$ cat config.mk
export PLATFORM = asap7
export DESIGN_NAME = stage_sequencer_flat
export DESIGN_NICKNAME = d
export VERILOG_FILES = /design/src/rtl/stage_sequencer_if.sv /design/src/rtl/stage_sequencer.sv /design/src/flat_wrapper.sv
export SDC_FILE = /design/constraint.sdc
export NUM_CORES = 1
export LEC_CHECK = 0
export BUFFER_PORTS_ARGS = -buffer_cell BUFx2_ASAP7_75t_R
export CAP_MARGIN = 20
export CORE_UTILIZATION = 26
export CORNER = WC
export DETAILED_ROUTE_END_ITERATION = 10
export PLACE_DENSITY = 0.46
export SYNTH_ARGS = -nofsm -noshare
export SYNTH_HDL_FRONTEND = slang
export SYNTH_SLANG_ARGS = --single-unit
$ cat constraint.sdc
# times in ps, capacitances in fF
create_clock -name clk -period 790 [get_ports clk]
set_input_delay 237 -clock clk [delete_from_list [all_inputs] [get_ports clk]]
set_output_delay 237 -clock clk [all_outputs]
set_load 2 [all_outputs]
$ cat src/rtl/stage_sequencer_if.sv
// Request/status bundle between a run requester and stage_sequencer.
// master: the requester side. slave: the sequencer.
interface stage_sequencer_if #(
  parameter int INTERVAL_W = 4
);
  logic                  req_valid;
  logic [INTERVAL_W-1:0] req_interval;
  logic                  req_ready;
  logic                  start;
  logic                  shift;
  logic                  done;
  logic                  busy;
  logic [3:0]            stage_idx;

  modport master (
    output req_valid, req_interval,
    input  req_ready, start, shift, done, busy, stage_idx
  );

  modport slave (
    input  req_valid, req_interval,
    output req_ready, start, shift, done, busy, stage_idx
  );
endinterface

$ cat src/rtl/stage_sequencer.sv
// stage_sequencer: on an accepted request, emits one start pulse, then
// NUM_STAGES shift pulses spaced req_interval+1 cycles apart, then a done
// pulse. The wait between shifts is a down-counter loaded from the latched
// interval.
// Optional feature: define STAGE_SEQ_ABORT_EN to add an abort input that
// drops any active run back to IDLE and an aborted status pulse.
//
// state   | meaning
// --------+-----------------------------------------------------------
// S_IDLE  | ready for a request; req_ready high
// S_START | start pulse; stage index cleared, wait counter loaded
// S_WAIT  | counting down the idle gap before the next shift
// S_SHIFT | shift pulse; stage index advances
// S_DONE  | done pulse after the final shift
module stage_sequencer #(
  parameter int NUM_STAGES = 6,
  parameter int INTERVAL_W = 4
) (
  input  logic clk,
  input  logic rst,
  stage_sequencer_if.slave bus
`ifdef STAGE_SEQ_ABORT_EN
  ,
  input  logic abort,
  output logic aborted
`endif
);

  typedef enum logic [2:0] {
    S_IDLE  = 3'd0,
    S_START = 3'd1,
    S_WAIT  = 3'd2,
    S_SHIFT = 3'd3,
    S_DONE  = 3'd4
  } state_t;

  localparam logic [3:0]            LAST_IDX = 4'(NUM_STAGES);
  localparam logic [INTERVAL_W-1:0] CNT_ONE  = INTERVAL_W'(1);

  state_t                state_q, state_d;
  logic [INTERVAL_W-1:0] cnt_q, cnt_d;
  logic [INTERVAL_W-1:0] interval_q, interval_d;
  logic [3:0]            stage_idx_q, stage_idx_d;

  logic accept;
  logic last_shift;
  logic interval_zero;
  logic abort_hit;

  assign accept        = (state_q == S_IDLE) && bus.req_valid;
  assign last_shift    = (stage_idx_q + 4'd1) == LAST_IDX;
  assign interval_zero = (interval_q == '0);

`ifdef STAGE_SEQ_ABORT_EN
  logic aborted_q, aborted_d;

  // abort only matters while a run is in progress
  assign abort_hit = abort && (state_q != S_IDLE);
  assign aborted_d = abort_hit;
  assign aborted   = aborted_q;

  // aborted status pulse, one cycle after the abort edge
  always_ff @(posedge clk or negedge rst) begin
    if (!rst) begin
      aborted_q <= 1'b0;
    end else begin
      aborted_q <= aborted_d;
    end
  end
`else
  assign abort_hit = 1'b0;
`endif

  // state register
  always_ff @(posedge clk or negedge rst) begin
    if (!rst) begin
      state_q <= S_IDLE;
    end else begin
      state_q <= state_d;
    end
  end

  // next-state decode
  always_comb begin
    state_d = state_q;
    case (state_q)
      S_IDLE: begin
        if (accept) begin
          state_d = S_START;
        end
      end
      S_START: begin
        state_d = interval_zero ? S_SHIFT : S_WAIT;
      end
      S_WAIT: begin
        if (cnt_q == CNT_ONE) begin
          state_d = S_SHIFT;
        end
      end
      S_SHIFT: begin
        if (last_shift) begin
          state_d = S_DONE;
        end else begin
          state_d = interval_zero ? S_SHIFT : S_WAIT;
        end
      end
      S_DONE: begin
        state_d = S_IDLE;
      end
      default: begin
        state_d = S_IDLE;
      end
    endcase
    if (abort_hit) begin
      state_d = S_IDLE;
    end
  end

  // counter, latched interval and stage index registers
  always_ff @(posedge clk or negedge rst) begin
    if (!rst) begin
      cnt_q       <= '0;
      interval_q  <= '0;
      stage_idx_q <= '0;
    end else begin
      cnt_q       <= cnt_d;
      interval_q  <= interval_d;
      stage_idx_q <= stage_idx_d;
    end
  end

  // datapath updates; the interval is captured only on acceptance so a
  // changing req_interval cannot disturb a run in progress
  always_comb begin
    cnt_d       = cnt_q;
    interval_d  = interval_q;
    stage_idx_d = stage_idx_q;
    if (accept) begin
      interval_d = bus.req_interval;
    end
    case (state_q)
      S_START: begin
        cnt_d       = interval_q;
        stage_idx_d = '0;
      end
      S_WAIT: begin
        cnt_d = cnt_q - CNT_ONE;
      end
      S_SHIFT: begin
        cnt_d       = interval_q;
        stage_idx_d = stage_idx_q + 4'd1;
      end
      default: begin
        cnt_d = cnt_q;
      end
    endcase
    // an aborted run keeps the stage count it reached
    if (abort_hit) begin
      cnt_d       = '0;
      stage_idx_d = stage_idx_q;
    end
  end

  // outputs decoded from the registered state only
  always_comb begin
    bus.req_ready = (state_q == S_IDLE);
    bus.busy      = (state_q != S_IDLE);
    bus.start     = (state_q == S_START);
    bus.shift     = (state_q == S_SHIFT);
    bus.done      = (state_q == S_DONE);
    bus.stage_idx = stage_idx_q;
  end

endmodule

$ cat src/flat_wrapper.sv
// flat-port wrapper written by rule: the top's interface ports become plain ports
module stage_sequencer_flat 
#(
  parameter int NUM_STAGES = 6,
  parameter int INTERVAL_W = 4
)
  (clk, rst, bus_req_valid, bus_req_interval, bus_req_ready, bus_start, bus_shift, bus_done, bus_busy, bus_stage_idx);
  stage_sequencer_if #(.INTERVAL_W(INTERVAL_W)) bus_i ();
  input  logic clk;
  input  logic rst;
  input wire logic [$bits(bus_i.req_valid)-1:0] bus_req_valid;
  input wire logic [$bits(bus_i.req_interval)-1:0] bus_req_interval;
  output wire logic [$bits(bus_i.req_ready)-1:0] bus_req_ready;
  output wire logic [$bits(bus_i.start)-1:0] bus_start;
  output wire logic [$bits(bus_i.shift)-1:0] bus_shift;
  output wire logic [$bits(bus_i.done)-1:0] bus_done;
  output wire logic [$bits(bus_i.busy)-1:0] bus_busy;
  output wire logic [$bits(bus_i.stage_idx)-1:0] bus_stage_idx;
  assign bus_i.req_valid = bus_req_valid;
  assign bus_i.req_interval = bus_req_interval;
  assign bus_req_ready = bus_i.req_ready;
  assign bus_start = bus_i.start;
  assign bus_shift = bus_i.shift;
  assign bus_done = bus_i.done;
  assign bus_busy = bus_i.busy;
  assign bus_stage_idx = bus_i.stage_idx;
  stage_sequencer #(.NUM_STAGES(NUM_STAGES), .INTERVAL_W(INTERVAL_W)) u_core (.clk(clk), .rst(rst), .bus(bus_i));
endmodule
$ cat asap7_excerpts/config.mk
# Some lines of asap7/config.mk
# The design's config.mk overrides what is set with ?=.
export DONT_USE_CELLS          = *x1p*_ASAP7* *xp*_ASAP7*
export DONT_USE_CELLS          += SDF* ICG*
export IO_PLACER_H             ?= M4
export IO_PLACER_V             ?= M5
export PLACE_DENSITY ?= 0.60
export MIN_ROUTING_LAYER       ?= M2
export MIN_CLK_ROUTING_LAYER   ?= M4
export MAX_ROUTING_LAYER       ?= M7
$ cat asap7_excerpts/tech.lef
# Some lines of asap7/lef/asap7_tech_1x_201209.lef
LAYER M1
  TYPE ROUTING ;
  DIRECTION VERTICAL ;
  PITCH 0.036 ;
  WIDTH 0.018 ;
END M1
LAYER M2
  TYPE ROUTING ;
  DIRECTION HORIZONTAL ;
  WIDTH 0.018 ;
  PITCH 0.045 0.036 ;
END M2
LAYER M3
  TYPE ROUTING ;
  DIRECTION VERTICAL ;
  PITCH 0.036 ;
  WIDTH 0.018 ;
END M3
LAYER M4
  TYPE ROUTING ;
  DIRECTION HORIZONTAL ;
  PITCH 0.048 ;
  WIDTH 0.024 ;
END M4
LAYER M5
  TYPE ROUTING ;
  DIRECTION VERTICAL ;
  PITCH 0.048 ;
  WIDTH 0.024 ;
END M5
LAYER M6
  TYPE ROUTING ;
  DIRECTION HORIZONTAL ;
  PITCH 0.064 ;
  WIDTH 0.032 ;
END M6
LAYER M7
  TYPE ROUTING ;
  DIRECTION VERTICAL ;
  PITCH 0.064 ;
  WIDTH 0.032 ;
  TYPE ROUTING ;
  DIRECTION VERTICAL ;
END M7
# Some lines of asap7/lef/asap7sc7p5t_28_R_1x_220121a.lef
SITE asap7sc7p5t
  CLASS CORE ;
  SIZE 0.054 BY 0.270 ;
END asap7sc7p5t
$ cat asap7_excerpts/setRC.tcl
# Some lines of asap7/setRC.tcl
# kohm/um and fF/um, for estimates until the routed wires are extracted.
set_layer_rc -layer M2 -resistance 4.62311E-02 -capacitance 1.84542E-01
set_layer_rc -layer M3 -resistance 3.63251E-02 -capacitance 1.53955E-01
set_layer_rc -layer M4 -resistance 2.03083E-02 -capacitance 1.89434E-01
set_layer_rc -layer M5 -resistance 1.93005E-02 -capacitance 1.71593E-01
set_layer_rc -layer M6 -resistance 1.18619E-02 -capacitance 1.76146E-01
set_layer_rc -layer M7 -resistance 1.25311E-02 -capacitance 1.47030E-01
set_wire_rc -signal -resistance 3.23151E-02 -capacitance 1.73323E-01
set_wire_rc -clock -resistance 5.13971E-02 -capacitance 1.44549E-01
$ cat asap7_excerpts/cells.lib
/* An excerpt, not the whole library; the values are those that the flow read. It holds, for a
   selection of cell families, the type with the most instances after synthesis (run 1). It also
   covers part of the worst setup path after layout (run 1). Some of that path's arcs have their
   delay table, with only the index points near the path's slews and loads. The other tables are
   samples, cut to their first index points. Units and nominal conditions, the same in each file,
   are given once. Other cells, attributes and tables are omitted. */
/* asap7/lib/NLDM/asap7sc7p5t_AO_RVT_SS_nldm_211120.lib.gz */
library (asap7sc7p5t_AO_RVT_SS_nldm_211120) {
  delay_model : table_lookup;
  capacitive_load_unit (1,ff);
  leakage_power_unit : "1pW";
  time_unit : "1ps";
  voltage_unit : "1V";
  nom_temperature : 100;
  nom_voltage : 0.63;
  operating_conditions (PVT_0P63V_100C) {
    process : 1;
    temperature : 100;
    voltage : 0.63;
  }
  power_lut_template (power_template_7x7_x1) {
    variable_1 : input_transition_time;
    variable_2 : total_output_net_capacitance;
  }
  cell (AO21x1_ASAP7_75t_R) {
    area : 0.08748;
    leakage_power () {
      value : 1595.57;
    }
    pin (Y) {
      direction : output;
      function : "(A1 * A2) + (B)";
      internal_power () {
        related_pin : "B";
        when : "(!A1 * !A2)";
        rise_power (power_template_7x7_x1) {
          index_1 ("5, 10");
          index_2 ("0.72, 1.44, 2.88");
          values ( \
            "0.0825674, 0.085276, 0.087346", \
            "0.0801757, 0.0829891, 0.0852547" \
          );
        }
      }
    }
    pin (A1) {
      direction : input;
      capacitance : 0.514506;
      rise_capacitance : 0.514506;
      fall_capacitance : 0.50706;
    }
    pin (A2) {
      direction : input;
      capacitance : 0.528252;
      rise_capacitance : 0.528014;
      fall_capacitance : 0.528252;
    }
    pin (B) {
      direction : input;
      capacitance : 0.529141;
      rise_capacitance : 0.525341;
      fall_capacitance : 0.529141;
    }
  }
}
/* asap7/lib/NLDM/asap7sc7p5t_INVBUF_RVT_SS_nldm_220122.lib.gz */
library (asap7sc7p5t_INVBUF_RVT_SS_nldm_211120) {
  lu_table_template (delay_template_7x7_x1) {
    variable_1 : input_net_transition;
    variable_2 : total_output_net_capacitance;
  }
  cell (BUFx2_ASAP7_75t_R) {
    area : 0.0729;
    pin (Y) {
      direction : output;
      function : "A";
      timing () {
        related_pin : "A";
        timing_sense : positive_unate;
        timing_type : combinational;
        cell_rise (delay_template_7x7_x1) {
          index_1 ("20, 40");
          index_2 ("1.44, 2.88, 5.76");
          values ( \
            "29.897, 35.1704, 44.8399", \
            "36.702, 41.9959, 51.6744" \
          );
        }
      }
    }
    pin (A) {
      direction : input;
      capacitance : 0.5065;
      rise_capacitance : 0.5065;
      fall_capacitance : 0.506375;
    }
  }
  cell (INVx3_ASAP7_75t_R) {
    area : 0.0729;
    pin (Y) {
      direction : output;
      function : "!A";
      timing () {
        related_pin : "A";
        timing_sense : negative_unate;
        timing_type : combinational;
        cell_fall (delay_template_7x7_x1) {
          index_1 ("80, 160, 320");
          index_2 ("5.76, 11.52, 23.04");
          values ( \
            "36.0137, 49.9321, 70.5074", \
            "49.2485, 68.9588, 97.2567", \
            "66.9776, 94.812, 134.175" \
          );
        }
      }
    }
    pin (A) {
      direction : input;
      capacitance : 1.64217;
      rise_capacitance : 1.64217;
      fall_capacitance : 1.6398;
    }
  }
  cell (INVx6_ASAP7_75t_R) {
    area : 0.11664;
    pin (Y) {
      direction : output;
      function : "!A";
      timing () {
        related_pin : "A";
        timing_sense : negative_unate;
        timing_type : combinational;
        cell_rise (delay_template_7x7_x1) {
          index_1 ("40, 80");
          index_2 ("5.76, 11.52, 23.04");
          values ( \
            "21.8845, 30.0343, 42.7221", \
            "28.8694, 40.3867, 57.0058" \
          );
        }
      }
    }
    pin (A) {
      direction : input;
      capacitance : 3.23191;
      rise_capacitance : 3.23191;
      fall_capacitance : 3.22813;
    }
  }
}
/* asap7/lib/NLDM/asap7sc7p5t_SEQ_RVT_SS_nldm_220123.lib */
library (asap7sc7p5t_SEQ_RVT_SS_nldm_220123) {
  lu_table_template (delay_template_7x7) {
    variable_1 : input_net_transition;
    variable_2 : total_output_net_capacitance;
  }
  power_lut_template (passive_power_template_7x1) {
    variable_1 : input_transition_time;
  }
  cell (DFFASRHQNx1_ASAP7_75t_R) {
    area : 0.37908;
    leakage_power () {
      value : 4004.39;
    }
    pin (QN) {
      direction : output;
      function : "IQN";
      timing () {
        related_pin : "CLK";
        timing_sense : non_unate;
        timing_type : rising_edge;
        cell_rise (delay_template_7x7) {
          index_1 ("40, 80");
          index_2 ("5.76, 11.52");
          values ( \
            "131.846, 170.7", \
            "142.748, 181.592" \
          );
        }
      }
    }
    pin (CLK) {
      direction : input;
      capacitance : 0.433982;
      rise_capacitance : 0.433982;
      fall_capacitance : 0.433396;
      internal_power () {
        when : "(!D * !RESETN * !SETN * !QN)";
        rise_power (passive_power_template_7x1) {
          index_1 ("5, 10, 20");
          values ( \
            "0.212268, 0.210696, 0.208206" \
          );
        }
      }
    }
    pin (D) {
      direction : input;
      capacitance : 0.527811;
      rise_capacitance : 0.527811;
      fall_capacitance : 0.521693;
    }
    pin (RESETN) {
      direction : input;
      capacitance : 0.704025;
      rise_capacitance : 0.704025;
      fall_capacitance : 0.701066;
    }
    pin (SETN) {
      direction : input;
      capacitance : 1.02641;
      rise_capacitance : 1.02641;
      fall_capacitance : 1.0259;
    }
    ff (IQN,IQNN) {
      clear : "!SETN";
      clocked_on : "CLK";
      next_state : "!D";
      preset : "!RESETN";
    }
  }
}
/* asap7/lib/NLDM/asap7sc7p5t_SIMPLE_RVT_SS_nldm_211120.lib.gz */
library (asap7sc7p5t_SIMPLE_RVT_SS_nldm_211120) {
  lu_table_template (delay_template_7x7_x1) {
    variable_1 : input_net_transition;
    variable_2 : total_output_net_capacitance;
  }
  cell (AND3x1_ASAP7_75t_R) {
    area : 0.08748;
    leakage_power () {
      value : 1507.8;
    }
    pin (Y) {
      direction : output;
      function : "(A * B * C)";
    }
    pin (A) {
      direction : input;
      capacitance : 0.548668;
      rise_capacitance : 0.547046;
      fall_capacitance : 0.548668;
    }
    pin (B) {
      direction : input;
      capacitance : 0.511133;
      rise_capacitance : 0.511133;
      fall_capacitance : 0.501984;
    }
    pin (C) {
      direction : input;
      capacitance : 0.510343;
      rise_capacitance : 0.510343;
      fall_capacitance : 0.499426;
    }
  }
  cell (NOR2x1_ASAP7_75t_R) {
    area : 0.08748;
    leakage_power () {
      value : 1352.53;
    }
    pin (Y) {
      direction : output;
      function : "(!A * !B)";
    }
    pin (A) {
      direction : input;
      capacitance : 0.940205;
      rise_capacitance : 0.913092;
      fall_capacitance : 0.940205;
    }
    pin (B) {
      direction : input;
      capacitance : 0.955654;
      rise_capacitance : 0.955654;
      fall_capacitance : 0.953931;
    }
  }
  cell (OR3x1_ASAP7_75t_R) {
    area : 0.08748;
    pin (Y) {
      direction : output;
      function : "(A) + (B) + (C)";
      timing () {
        related_pin : "B";
        timing_sense : positive_unate;
        timing_type : combinational;
        cell_fall (delay_template_7x7_x1) {
          index_1 ("40, 80, 160");
          index_2 ("2.88, 5.76");
          values ( \
            "64.4964, 80.0209", \
            "72.5394, 88.192", \
            "83.9435, 100.062" \
          );
        }
      }
    }
    pin (A) {
      direction : input;
      capacitance : 0.549179;
      rise_capacitance : 0.549179;
      fall_capacitance : 0.548439;
    }
    pin (B) {
      direction : input;
      capacitance : 0.510903;
      rise_capacitance : 0.504309;
      fall_capacitance : 0.510903;
    }
    pin (C) {
      direction : input;
      capacitance : 0.511424;
      rise_capacitance : 0.50249;
      fall_capacitance : 0.511424;
    }
  }
}
The excerpt's cells in the synthesized netlist (run 1):

Cells by type
* DFFASRHQNx1: count 15, area 5.686 sq um
* AO21x1: count 8, area 0.700 sq um
* NOR2x1: count 8, area 0.700 sq um
* AND3x1: count 6, area 0.525 sq um
* OR3x1: count 5, area 0.437 sq um
* BUFx2: count 4, area 0.292 sq um
* INVx3: count 3, area 0.219 sq um
* INVx6: count 1, area 0.117 sq um
* other types (19): count 40, area 4.010 sq um
* total: count 90, area 12.685 sq um

Worst setup path after layout (run 1), arc by arc:

With extracted wires. A load is pins plus wire; the timer also models wire resistance, so a delay can differ from the table's value at that load.

* kind: register -> output
* clock arrival at the launching flip-flop: 62.6 ps

Arc by arc
* DFFASRHQNx1: arc CLK -> QN, transitions rise -> rise, input wire delay 0.0 ps, input slew 41.3 ps, output load 9.09 fF, arc delay 154.2 ps
* INVx3: arc A -> Y, transitions rise -> fall, input wire delay 0.6 ps, input slew 152.4 ps, output load 6.28 fF, arc delay 49.6 ps
* OR3x1: arc B -> Y, transitions fall -> fall, input wire delay 0.2 ps, input slew 56.1 ps, output load 4.62 fF, arc delay 76.9 ps
* INVx6: arc A -> Y, transitions fall -> rise, input wire delay 0.5 ps, input slew 60.0 ps, output load 1.51 fF, arc delay 18.1 ps
* BUFx2: arc A -> Y, transitions rise -> rise, input wire delay 0.1 ps, input slew 20.9 ps, output load 2.16 fF, arc delay 32.7 ps

* arrival: 395.8 ps
* required time: 553.0 ps
* slack: 157.2 ps

==> reports/qor.yml, run 1 <==
grt_start_max_net_pins: 16
critPathSlowestCell: "DFFASRHQNx1"
finalWirelength_microns: 242
globalplace.congestion: 0.480
grt_first_pass_wirelength_microns: 414
leakage_nw: 142
track_usage_pct: 4.18
dr.pass1.iters: 2
required_ps: 553
clkLatencyLatePin_ps: 63
crit_path_max_fanout: 11
cts.repair.resized: 0
area_growth_pct: 22.6
rsz0062_at_grt: "no"
cap_violations: 0
dpl.hpwl_microns: 185
ctsHoldBuffers: 0
post_drt_wl_per_cell_microns: 1.45
async_flop_share_pct: 100
die_area_sq_um: 80.7
clock_path_buffers: 2
fmax_mhz: 1580
cts_buffers: 3
rr_worst_depth: 6
final_nets: 125
numPortBuffers: 15
yosysWarnings: 1
num-fill-cells: 251
syn_inst: 90
drive_above_1_share_pct: 30.8
ys_ff_latch: 15
end_kind: "primary output"
utilization_pct: 33.3
clkTransAtPathRegs_ps: 42
postRouteAntennaNets: 0
grt_overflow_total: 0
cts_max_level: 1
via_per_inst: 5.46
finalCritPeriodShare_pct: 80.1
fp.dieH_microns: 8.98
crit_start: "u_core.state_q[0]"
r2r-end: "u_core.interval_q[0]"
finalSetupViolations: 0
fin_crit_ps: 633
finalHoldViolations: 0
die_x_microns: 8.98
cts_tree: "built"
avgSynthCellArea_sq_um: 0.141
ys_seq_area_share_pct: 44.8
row_count: 25
skew_ps: 4.73
reg2reg_setup_slack_ps: 389
worstSetupEndpoint: "bus_req_ready"
io_pins: 16
grt_pass1_vias: 891
synthesis.area_sq_um: 12.7
core_sq_um: 46.7
vias: 911
multi_input_area_sq_um: 5.66
drcViolationCount: 0
maxSlewHeadroom_pct: 46.6
worstSetupPathType: "reg -> out"
drt_iter0_drc: 21
cp_slowest_stage_delay_ps: 154
layout_setup_ws_ps: 157
cts-root-buf: "BUFx2"
synth.distinct_cells: 27
crit_chain: "INVx3 > OR3x1 > INVx6 > BUFx2"
status: "finished, final reports clean"
synth_top_flop_cell: "DFFASRHQNx1"
tightestPinTransition_ps: 171
finalMaxSlewViolations: 0
arrival_ps: 396
irDropWorstVdd_mv: 0.794
power_density_nw_per_um2: 5470
cts_setup_buffers: 0
critPathLaunchType: "register"
insertedDiodeCount: 0
clock-sinks: 15
worstReg2RegStart: "u_core.state_q[2]"
initial_core_util_pct: 27.2
tns_ps: 0
register_area_sq_um: 5.69
worstHoldPathType: "reg -> reg"
pre_cts_slack_ps: 235
flip-flops by register name, indices dropped and copies added (netlist names):
signal / cells
u_core.bus.stage_idx: 4
u_core.state_q: 3
u_core.cnt_q: 4
u_core.interval_q: 4
power breakdown:
group	internal [mW]	total (mW)	switching [mW]
combinational	0.0206	0.0373	0.0165
clock	0.00400	0.00956	0.00556
sequential	0.0277	0.0382	0.0105
Yosys cell counts (all sizes together), types with 2 or more instances:
master | n | area, sq um
NOR2 | 8 | 0.700
AND2 | 3 | 0.321
INV | 12 | 0.714
BUF | 6 | 0.583
AND4 | 4 | 0.408
DFFASRHQN | 15 | 5.69
OAI21 | 4 | 0.467
AND3 | 6 | 0.525
OA211 | 2 | 0.233
AO21 | 12 | 1.11
OR3 | 5 | 0.437
AND5 | 3 | 0.350
OR4 | 2 | 0.204
worst max-delay path, delay by kind of cell (launching register included):
kind	cells	cell delay, ps
buffers and inverters	3	100
flip-flops	1	154
AND/OR/NAND/NOR	1	77
layer usage:
metal  global-route usage (%)  routed length [microns]  vias up
M1                          -                        -      352
M2                       9.42                      102      500
M3                       7.54                      114       42
M4                       1.36                       12       17
M5                       2.14                       13        0
M6                          0                        0        0
M7                          0                        0        -
area by class of cell:
class	count	area share [%]
Tap cell	50	9.37
Clock buffer	4	1.87
Tie cell	15	4.22
Timing Repair Buffer	15	7.03
Inverter	12	4.59
Sequential cell	15	36.6
Multi-Input combinational cell	56	36.4
how the worst min path moves through the flow:
stage,cells after the start,to,slack (ps),start
2_1_floorplan,1,u_core.cnt_q[2],89,u_core.cnt_q[2]
3_3_place_gp,1,u_core.cnt_q[2],98,u_core.cnt_q[2]
3_5_place_dp,1,u_core.cnt_q[2],98,u_core.cnt_q[2]
4_1_cts,1,u_core.cnt_q[2],97,u_core.cnt_q[2]
5_1_grt,1,u_core.cnt_q[2],101,u_core.cnt_q[2]
6_report,1,u_core.cnt_q[2],96,u_core.cnt_q[2]
placed cells by master (no fill, tap or decap):
cell / count
AND2x4: 1
OR3x1: 5
AO21x1: 8
AND3x1: 6
OA22x2: 1
AO21x2: 4
NAND2x1: 1
OR4x1: 2
INVx2: 2
BUFx2: 19
AO22x1: 1
AND5x1: 3
AND4x1: 4
OA211x2: 2
AOI211x1: 1
DFFASRHQNx1: 15
AO221x1: 1
TIEHIx1: 15
AOI21x1: 1
OAI21x1: 4
INVx1: 6
OA21x2: 1
INVx3: 3
AND2x2: 2
INVx6: 1
NOR2x1: 8
kinds of logic after synthesis:
logic type	Yosys count	synth area share, %
AOI/OAI and AO/OA	24	20.7
buffers and inverters	18	10.2
DFF	15	44.8
other	1	0.345
and+or+nand+nor	32	23.9
stage by stage:
step	total power [mW]	hold WS [ps]	cell area [sq um]	instances
after CTS	0.0860	97.0	15.6	167
final	0.0851	96.1	15.6	167
after global routing	0.0895	101	15.6	167
after detailed placement	0.0763	97.6	15.3	163
after floorplan	0.0698	89.3	13.3	104
after global placement	0.0762	98.1	15.3	163
Power figures use the tool's default switching activity.
==> run 2: changes to the inputs <==
Settings changed: ABC_AREA set to 1, PLACE_DENSITY 0.46 to 0.47.
Clock period 790 ps to 570 ps, I/O delays scaled along.
==> reports/qor.yml, run 2 <==
fmax_mhz: 1950
power_density_nw_per_um2: 8790  # +61%
post_drt_wl_per_cell_microns: 1.31  # -9.7%
numPortBuffers: 15  # unchanged
grt_start_max_net_pins: 16  # unchanged
rr_worst_depth: 4  # -2
io_pins: 16  # unchanged
avgSynthCellArea_sq_um: 0.142  # +0.50%
synth.top_cell.area_share_pct: 42.3  # -2.6 points
synth.area.top_cells: "DFFASRHQNx1, NAND2x1, OAI21x1"
end_kind: "primary output"
m3_usage_pct: 6.73  # -0.81 points
dp.cells: 174  # +6.7%
skew_ps: 4.63  # -0.0998 ps
synth_fa_ha_area_share_pct: 0  # unchanged
finalMaxSlewViolations: 0  # unchanged
synth_comb_area_leader: "simple AND/OR/NAND/NOR gates"
dr.pass1.iters: 2  # unchanged
tns_ps: 0  # unchanged
worstHoldPathType: "reg -> reg"
fin_crit_ps: 514
globalplace.congestion: 0.478  # -0.44%
cts_tree: "built"
finalSetupViolations: 0  # unchanged
critPathLaunchType: "register"
track_usage_pct: 3.69  # -0.48 points
drt_iter0_drc: 16  # -24%
postRouteAntennaNets: 0  # unchanged
die_x_microns: 9.19  # +2.3%
ys_seq_area_share_pct: 42.3  # -2.6 points
final_nets: 134  # +7.2%
cts_buffers: 3  # unchanged
yosysWarnings: 1  # unchanged
num-fill-cells: 274  # +9.2%
die_area_sq_um: 84.5  # +4.7%
busiest_layer: "M2"
cap_violations: 0  # unchanged
initial_core_util_pct: 26.9  # -0.30 points
finalNonFillerCells: 178  # +6.6%
gr-usage-m4_pct: 1.05  # -0.32 points
drcViolationCount: 0  # unchanged
crit_start: "u_core.state_q[0]"
power_mw: 0.147  # +73%
cts_max_level: 1  # unchanged
synthesis.area_sq_um: 13.5  # +6.1%
finalWirelength_microns: 233  # -3.7%
clkTransAtPathRegs_ps: 41  # about the same
worstSetupPathType: "reg -> out"
synth_most_common_cell: "NAND2x1"
area_growth_pct: 24.5
clock-sinks: 15  # unchanged
worstSetupEndpoint: "bus_busy"
required_ps: 399  # -154 ps
synth_top_flop_cell: "DFFASRHQNx1"
grt_overflow_total: 0  # unchanged
r2r-end: "u_core.cnt_q[1]"
ctsHoldBuffers: 0  # unchanged
via_per_inst: 4.89  # -10%
async_flop_share_pct: 100  # unchanged
tightestPinTransition_ps: 153  # -18.2 ps
maxSlewHeadroom_pct: 52.2  # +5.7 points
grt_pass1_vias: 878  # -1.5%
rsz0062_at_grt: "no"
grt.m2_usage_pct: 8.23  # -1.2 points
reg2reg_setup_slack_ps: 212  # -177 ps
insertedDiodeCount: 0  # unchanged
ys_ff_latch: 15  # unchanged
grt_first_pass_wirelength_microns: 397  # -4.1%
finalHoldViolations: 0  # unchanged
cts_setup_buffers: 0  # unchanged
finalCritPeriodShare_pct: 90.1
synth-simple-area-share_pct: 31.2  # +7.3 points
irDropWorstVdd_mv: 1.30  # +63%
core_sq_um: 50.0  # +7.3%
crit_path_max_fanout: 5  # -6
drive_above_1_share_pct: 31.7  # +0.98 points
synth-xor-area-share_pct: 3.58  # +3.6 points
cts.repair.resized: 0  # unchanged
fp.dieH_microns: 9.19  # +2.3%
pre_cts_slack_ps: 133  # -103 ps
cts-root-buf: "BUFx2"
status: "finished, final reports clean"
vias: 870  # -4.5%
row_count: 26  # +4.0%
syn_inst: 95  # +5.6%
dpl_cell_area_sq_um: 16.5  # +7.8%
yosysTopAreaCell: "DFFASRHQNx1"
most-common-layout-cells: "BUFx2, NAND2x1, DFFASRHQNx1, TIEHIx1, INVx1"
clkLatencyLatePin_ps: 63  # about the same
final_common_cell: "BUFx2"
dpl.hpwl_microns: 188  # +1.3%
clock_path_buffers: 2  # unchanged
leakage_nw: 148  # +4.2%
worstReg2RegStart: "u_core.state_q[2]"
synth.distinct_cells: 23  # -15%
fin_area_sq_um: 16.8  # +7.7%
synth_compound_area_share_pct: 16.7  # -4.0 points
netlist_top_cells_count: "NAND2x1, DFFASRHQNx1, INVx1"
arrival_ps: 343  # -53 ps
layout_setup_ws_ps: 56.2  # -101 ps
## run 2: cell count changes after synthesis, sizes merged, moves of 4 or more
cell / delta
NAND2: +19
AO21: -9
AND3: -4
BUF: -4
## run 2: worst min-delay path by stage
stage	from	end	slack, ps	cells past startpoint
floorplan	u_core.cnt_q[0]	u_core.cnt_q[0]	96	1
global placement	u_core.cnt_q[0]	u_core.cnt_q[0]	102	1
detailed placement	u_core.cnt_q[0]	u_core.cnt_q[0]	105	1
CTS	u_core.cnt_q[0]	u_core.cnt_q[0]	104	1
global route	u_core.cnt_q[0]	u_core.cnt_q[0]	110	1
finish	u_core.cnt_q[0]	u_core.cnt_q[0]	104	1
## run 2: cell families (layout without fill, tap and decap cells)
kind of cell	after synthesis	count (layout)
buffers and inverters	14	31
AND/OR/NAND/NOR	42	42
XOR/XNOR	3	3
other	1	15
flip-flops	15	15
AO/OA/AOI/OAI	20	20
## run 2: critical path, cell delays in order, from the launching register on
cell and delay (ps):
DFFASRHQNx1 138, NAND2x2 58, NOR2x2 33, INVx1 17
BUFx2 32
## run 2: layout make-up
| type | instances | area (sq um) | area share (%) |
|---|---|---|---|
| timing repair buffer | 15 | 1.09 | 6.53 |
| tap | 52 | 1.52 | 9.05 |
| inverter | 12 | 0.583 | 3.48 |
| multi-input combinational | 65 | 6.93 | 41.3 |
| tie | 15 | 0.656 | 3.92 |
| sequential | 15 | 5.69 | 33.9 |
| clock buffer | 4 | 0.292 | 1.74 |
## run 2: layer usage
layer / wire length [microns] / share of wire [%]
M7: 0 / 0
M6: 0 / 0
M5: 13 / 5.6
M4: 12 / 5.2
M3: 111 / 48
M2: 96 / 41
## run 2: where the power goes
group          internal [mW]  switching, mW
sequential            0.0401         0.0148
clock                0.00554        0.00765
combinational         0.0374         0.0416
total                 0.0830         0.0641
## run 2: through the flow
stage / hold slack [ps] / util, %
2_1_floorplan: 96.2 / -
3_3_place_gp: 102 / 32.9
3_5_place_dp: 105 / 32.9
4_1_cts: 104 / 33.5
5_1_grt: 110 / 33.5
6_report: 104 / 33.5
==> run 3: changes to the inputs <==
Clock period 570 ps to 440 ps, I/O delays scaled along.
==> reports/qor.yml, run 3 (same netlist as run 2, synthesis figures left out) <==
die_area_sq_um: 84.5  # unchanged
rsz0062_at_grt: "yes"
row_count: 26  # unchanged
crit_path_max_fanout: 4  # -1
grt.m2_usage_pct: 8.13  # -0.097 points
numPortBuffers: 15  # unchanged
p_int_mw: 0.116  # +40%
cts_tree: "built"
arrival_ps: 308  # -35 ps
num-fill-cells: 267  # -2.6%
worstSetupPathType: "reg -> out"
finalWirelength_microns: 247  # +6.0%
dpl.hpwl_microns: 189  # +0.80%
worstHoldPathType: "in -> async"
finalCritPeriodShare_pct: 99.9
tightestPinTransition_ps: 104  # -48.6 ps
power_density_nw_per_um2: 11300  # +29%
dpl_cell_area_sq_um: 16.6  # +0.89%
drcViolationCount: 0  # unchanged
fin_area_sq_um: 17.9  # +7.1%
swShare_pct: 42.6  # -0.96 points
grt_pass1_vias: 964  # +9.8%
r2r-end: "u_core.cnt_q[1]"
tns_ps: 0  # unchanged
cts_buffers: 3  # unchanged
clock_path_buffers: 2  # unchanged
drt_iter0_drc: 13  # -3
dr.pass1.iters: 4  # +2
fp.dieH_microns: 9.19  # unchanged
gr-usage-m4_pct: 1.14  # +0.095 points
clkTransAtPathRegs_ps: 42  # about the same
reg2reg_setup_slack_ps: 56  # -156 ps
die_x_microns: 9.19  # unchanged
fmax_mhz: 2270
via_per_inst: 4.84  # -0.93%
finalHoldViolations: 0  # unchanged
initial_core_util_pct: 26.9  # unchanged
combPwrFrac_pct: 57.1  # +3.4 points
required_ps: 308  # -91 ps
clock_power_share_pct: 8.5  # -0.5 points
m3_usage_pct: 7.58  # +0.85 points
globalplace.congestion: 0.498  # +4.3%
core_sq_um: 50.0  # unchanged
cap_violations: 0  # unchanged
cts_max_level: 1  # unchanged
cts-root-buf: "BUFx2"
p_sw_mw: 0.0864  # +35%
busiest_layer: "M2"
layout_setup_ws_ps: 0.355  # -55.8 ps
irDropWorstVdd_mv: 1.58  # +22%
maxSlewHeadroom_pct: 67.4  # +15 points
rr_worst_depth: 7  # +3
utilization_pct: 35.9  # +2.4 points
area_growth_pct: 33.4
postRouteAntennaNets: 0  # unchanged
grt_start_max_net_pins: 16  # unchanged
finalMaxSlewViolations: 0  # unchanged
insertedDiodeCount: 0  # unchanged
end_kind: "primary output"
io_pins: 16  # unchanged
finalSetupViolations: 0  # unchanged
critPathLaunchType: "register"
leakage_nw: 178  # +21%
ctsHoldBuffers: 0  # unchanged
final_common_cell: "BUFx2"
p_seq_share_pct: 34.5  # -2.8 points
post_drt_wl_per_cell_microns: 1.30  # -0.69%
pre_cts_slack_ps: 43.8  # -88.8 ps
final_nets: 146  # +9.0%
drive_above_1_share_pct: 39.1  # +7.4 points
status: "finished, final reports clean"
worstReg2RegStart: "u_core.state_q[0]"
most-common-layout-cells: "BUFx2, NAND2x1, DFFASRHQNx1, TIEHIx1"
clock-sinks: 15  # unchanged
fin_crit_ps: 440
grt_first_pass_wirelength_microns: 417  # +5.0%
dp.cells: 176  # +1.1%
vias: 920  # +5.7%
clkLatencyLatePin_ps: 63  # about the same
grt_overflow_total: 0  # unchanged
finalNonFillerCells: 190  # +6.7%
track_usage_pct: 3.89  # +0.19 points
skew_ps: 4.43  # -0.198 ps
[run 3: area by class of cell]
type / count / area, sq um / share of cell area [%]
well taps: 52 / 1.52 / 8.45
clock buffers: 4 / 0.292 / 1.62
inverters: 12 / 0.598 / 3.33
tie cells: 15 / 0.656 / 3.66
flip-flops and latches: 15 / 5.69 / 31.7
repair buffers: 27 / 2.16 / 12.0
multi-input cells: 65 / 7.04 / 39.2
[run 3: power by group through the flow]
stage	clock [mW]	sequential (mW)	combinational [mW]
after floorplan	0	0.0691	0.0893
after global placement	0	0.0717	0.104
after detailed placement	0	0.0717	0.105
after CTS	0.0181	0.0699	0.113
after global routing	0.0190	0.0715	0.123
final	0.0172	0.0700	0.116
[run 3: critical path, cell delays in order (launching register included)]
cell and delay (ps):
DFFASRHQNx1 130, NAND2x2 48, NOR2x2 27, INVx2 15, BUFx6f 24
[run 3: layer usage]
layer  part of all wire (%)  wire, microns  vias to the layer above
M1                        -              -                      372
M2                       41            101                      497
M3                       49            120                       33
M4                      4.5             11                       18
M5                      5.3             13                        0
M6                        0              0                        0
M7                        0              0                        -
[run 3: timing repair]
item,4_1_cts,5_1_grt
gates resized for setup,2,7
setup buffers,8,2
pin swaps,3,3
endpoints found under the setup margin,5,5
[run 3: worst max path at each step]
stage	slack (ps)	to	start	depth (start not counted)
2_1_floorplan	67	bus_busy	u_core.state_q[0]	3
3_3_place_gp	46	bus_busy	u_core.state_q[0]	4
3_5_place_dp	44	bus_busy	u_core.state_q[0]	4
4_1_cts	-4	bus_busy	u_core.state_q[0]	4
5_1_grt	-14	bus_busy	u_core.state_q[0]	4
6_report	0.4	bus_busy	u_core.state_q[0]	4
[run 3: stage by stage]
stage                     power, mW  hold WS [ps]
final                         0.203          71.3
after CTS                     0.200          71.9
after detailed placement      0.177           104
after global routing          0.213          71.1
after floorplan               0.158          96.2
after global placement        0.176           101
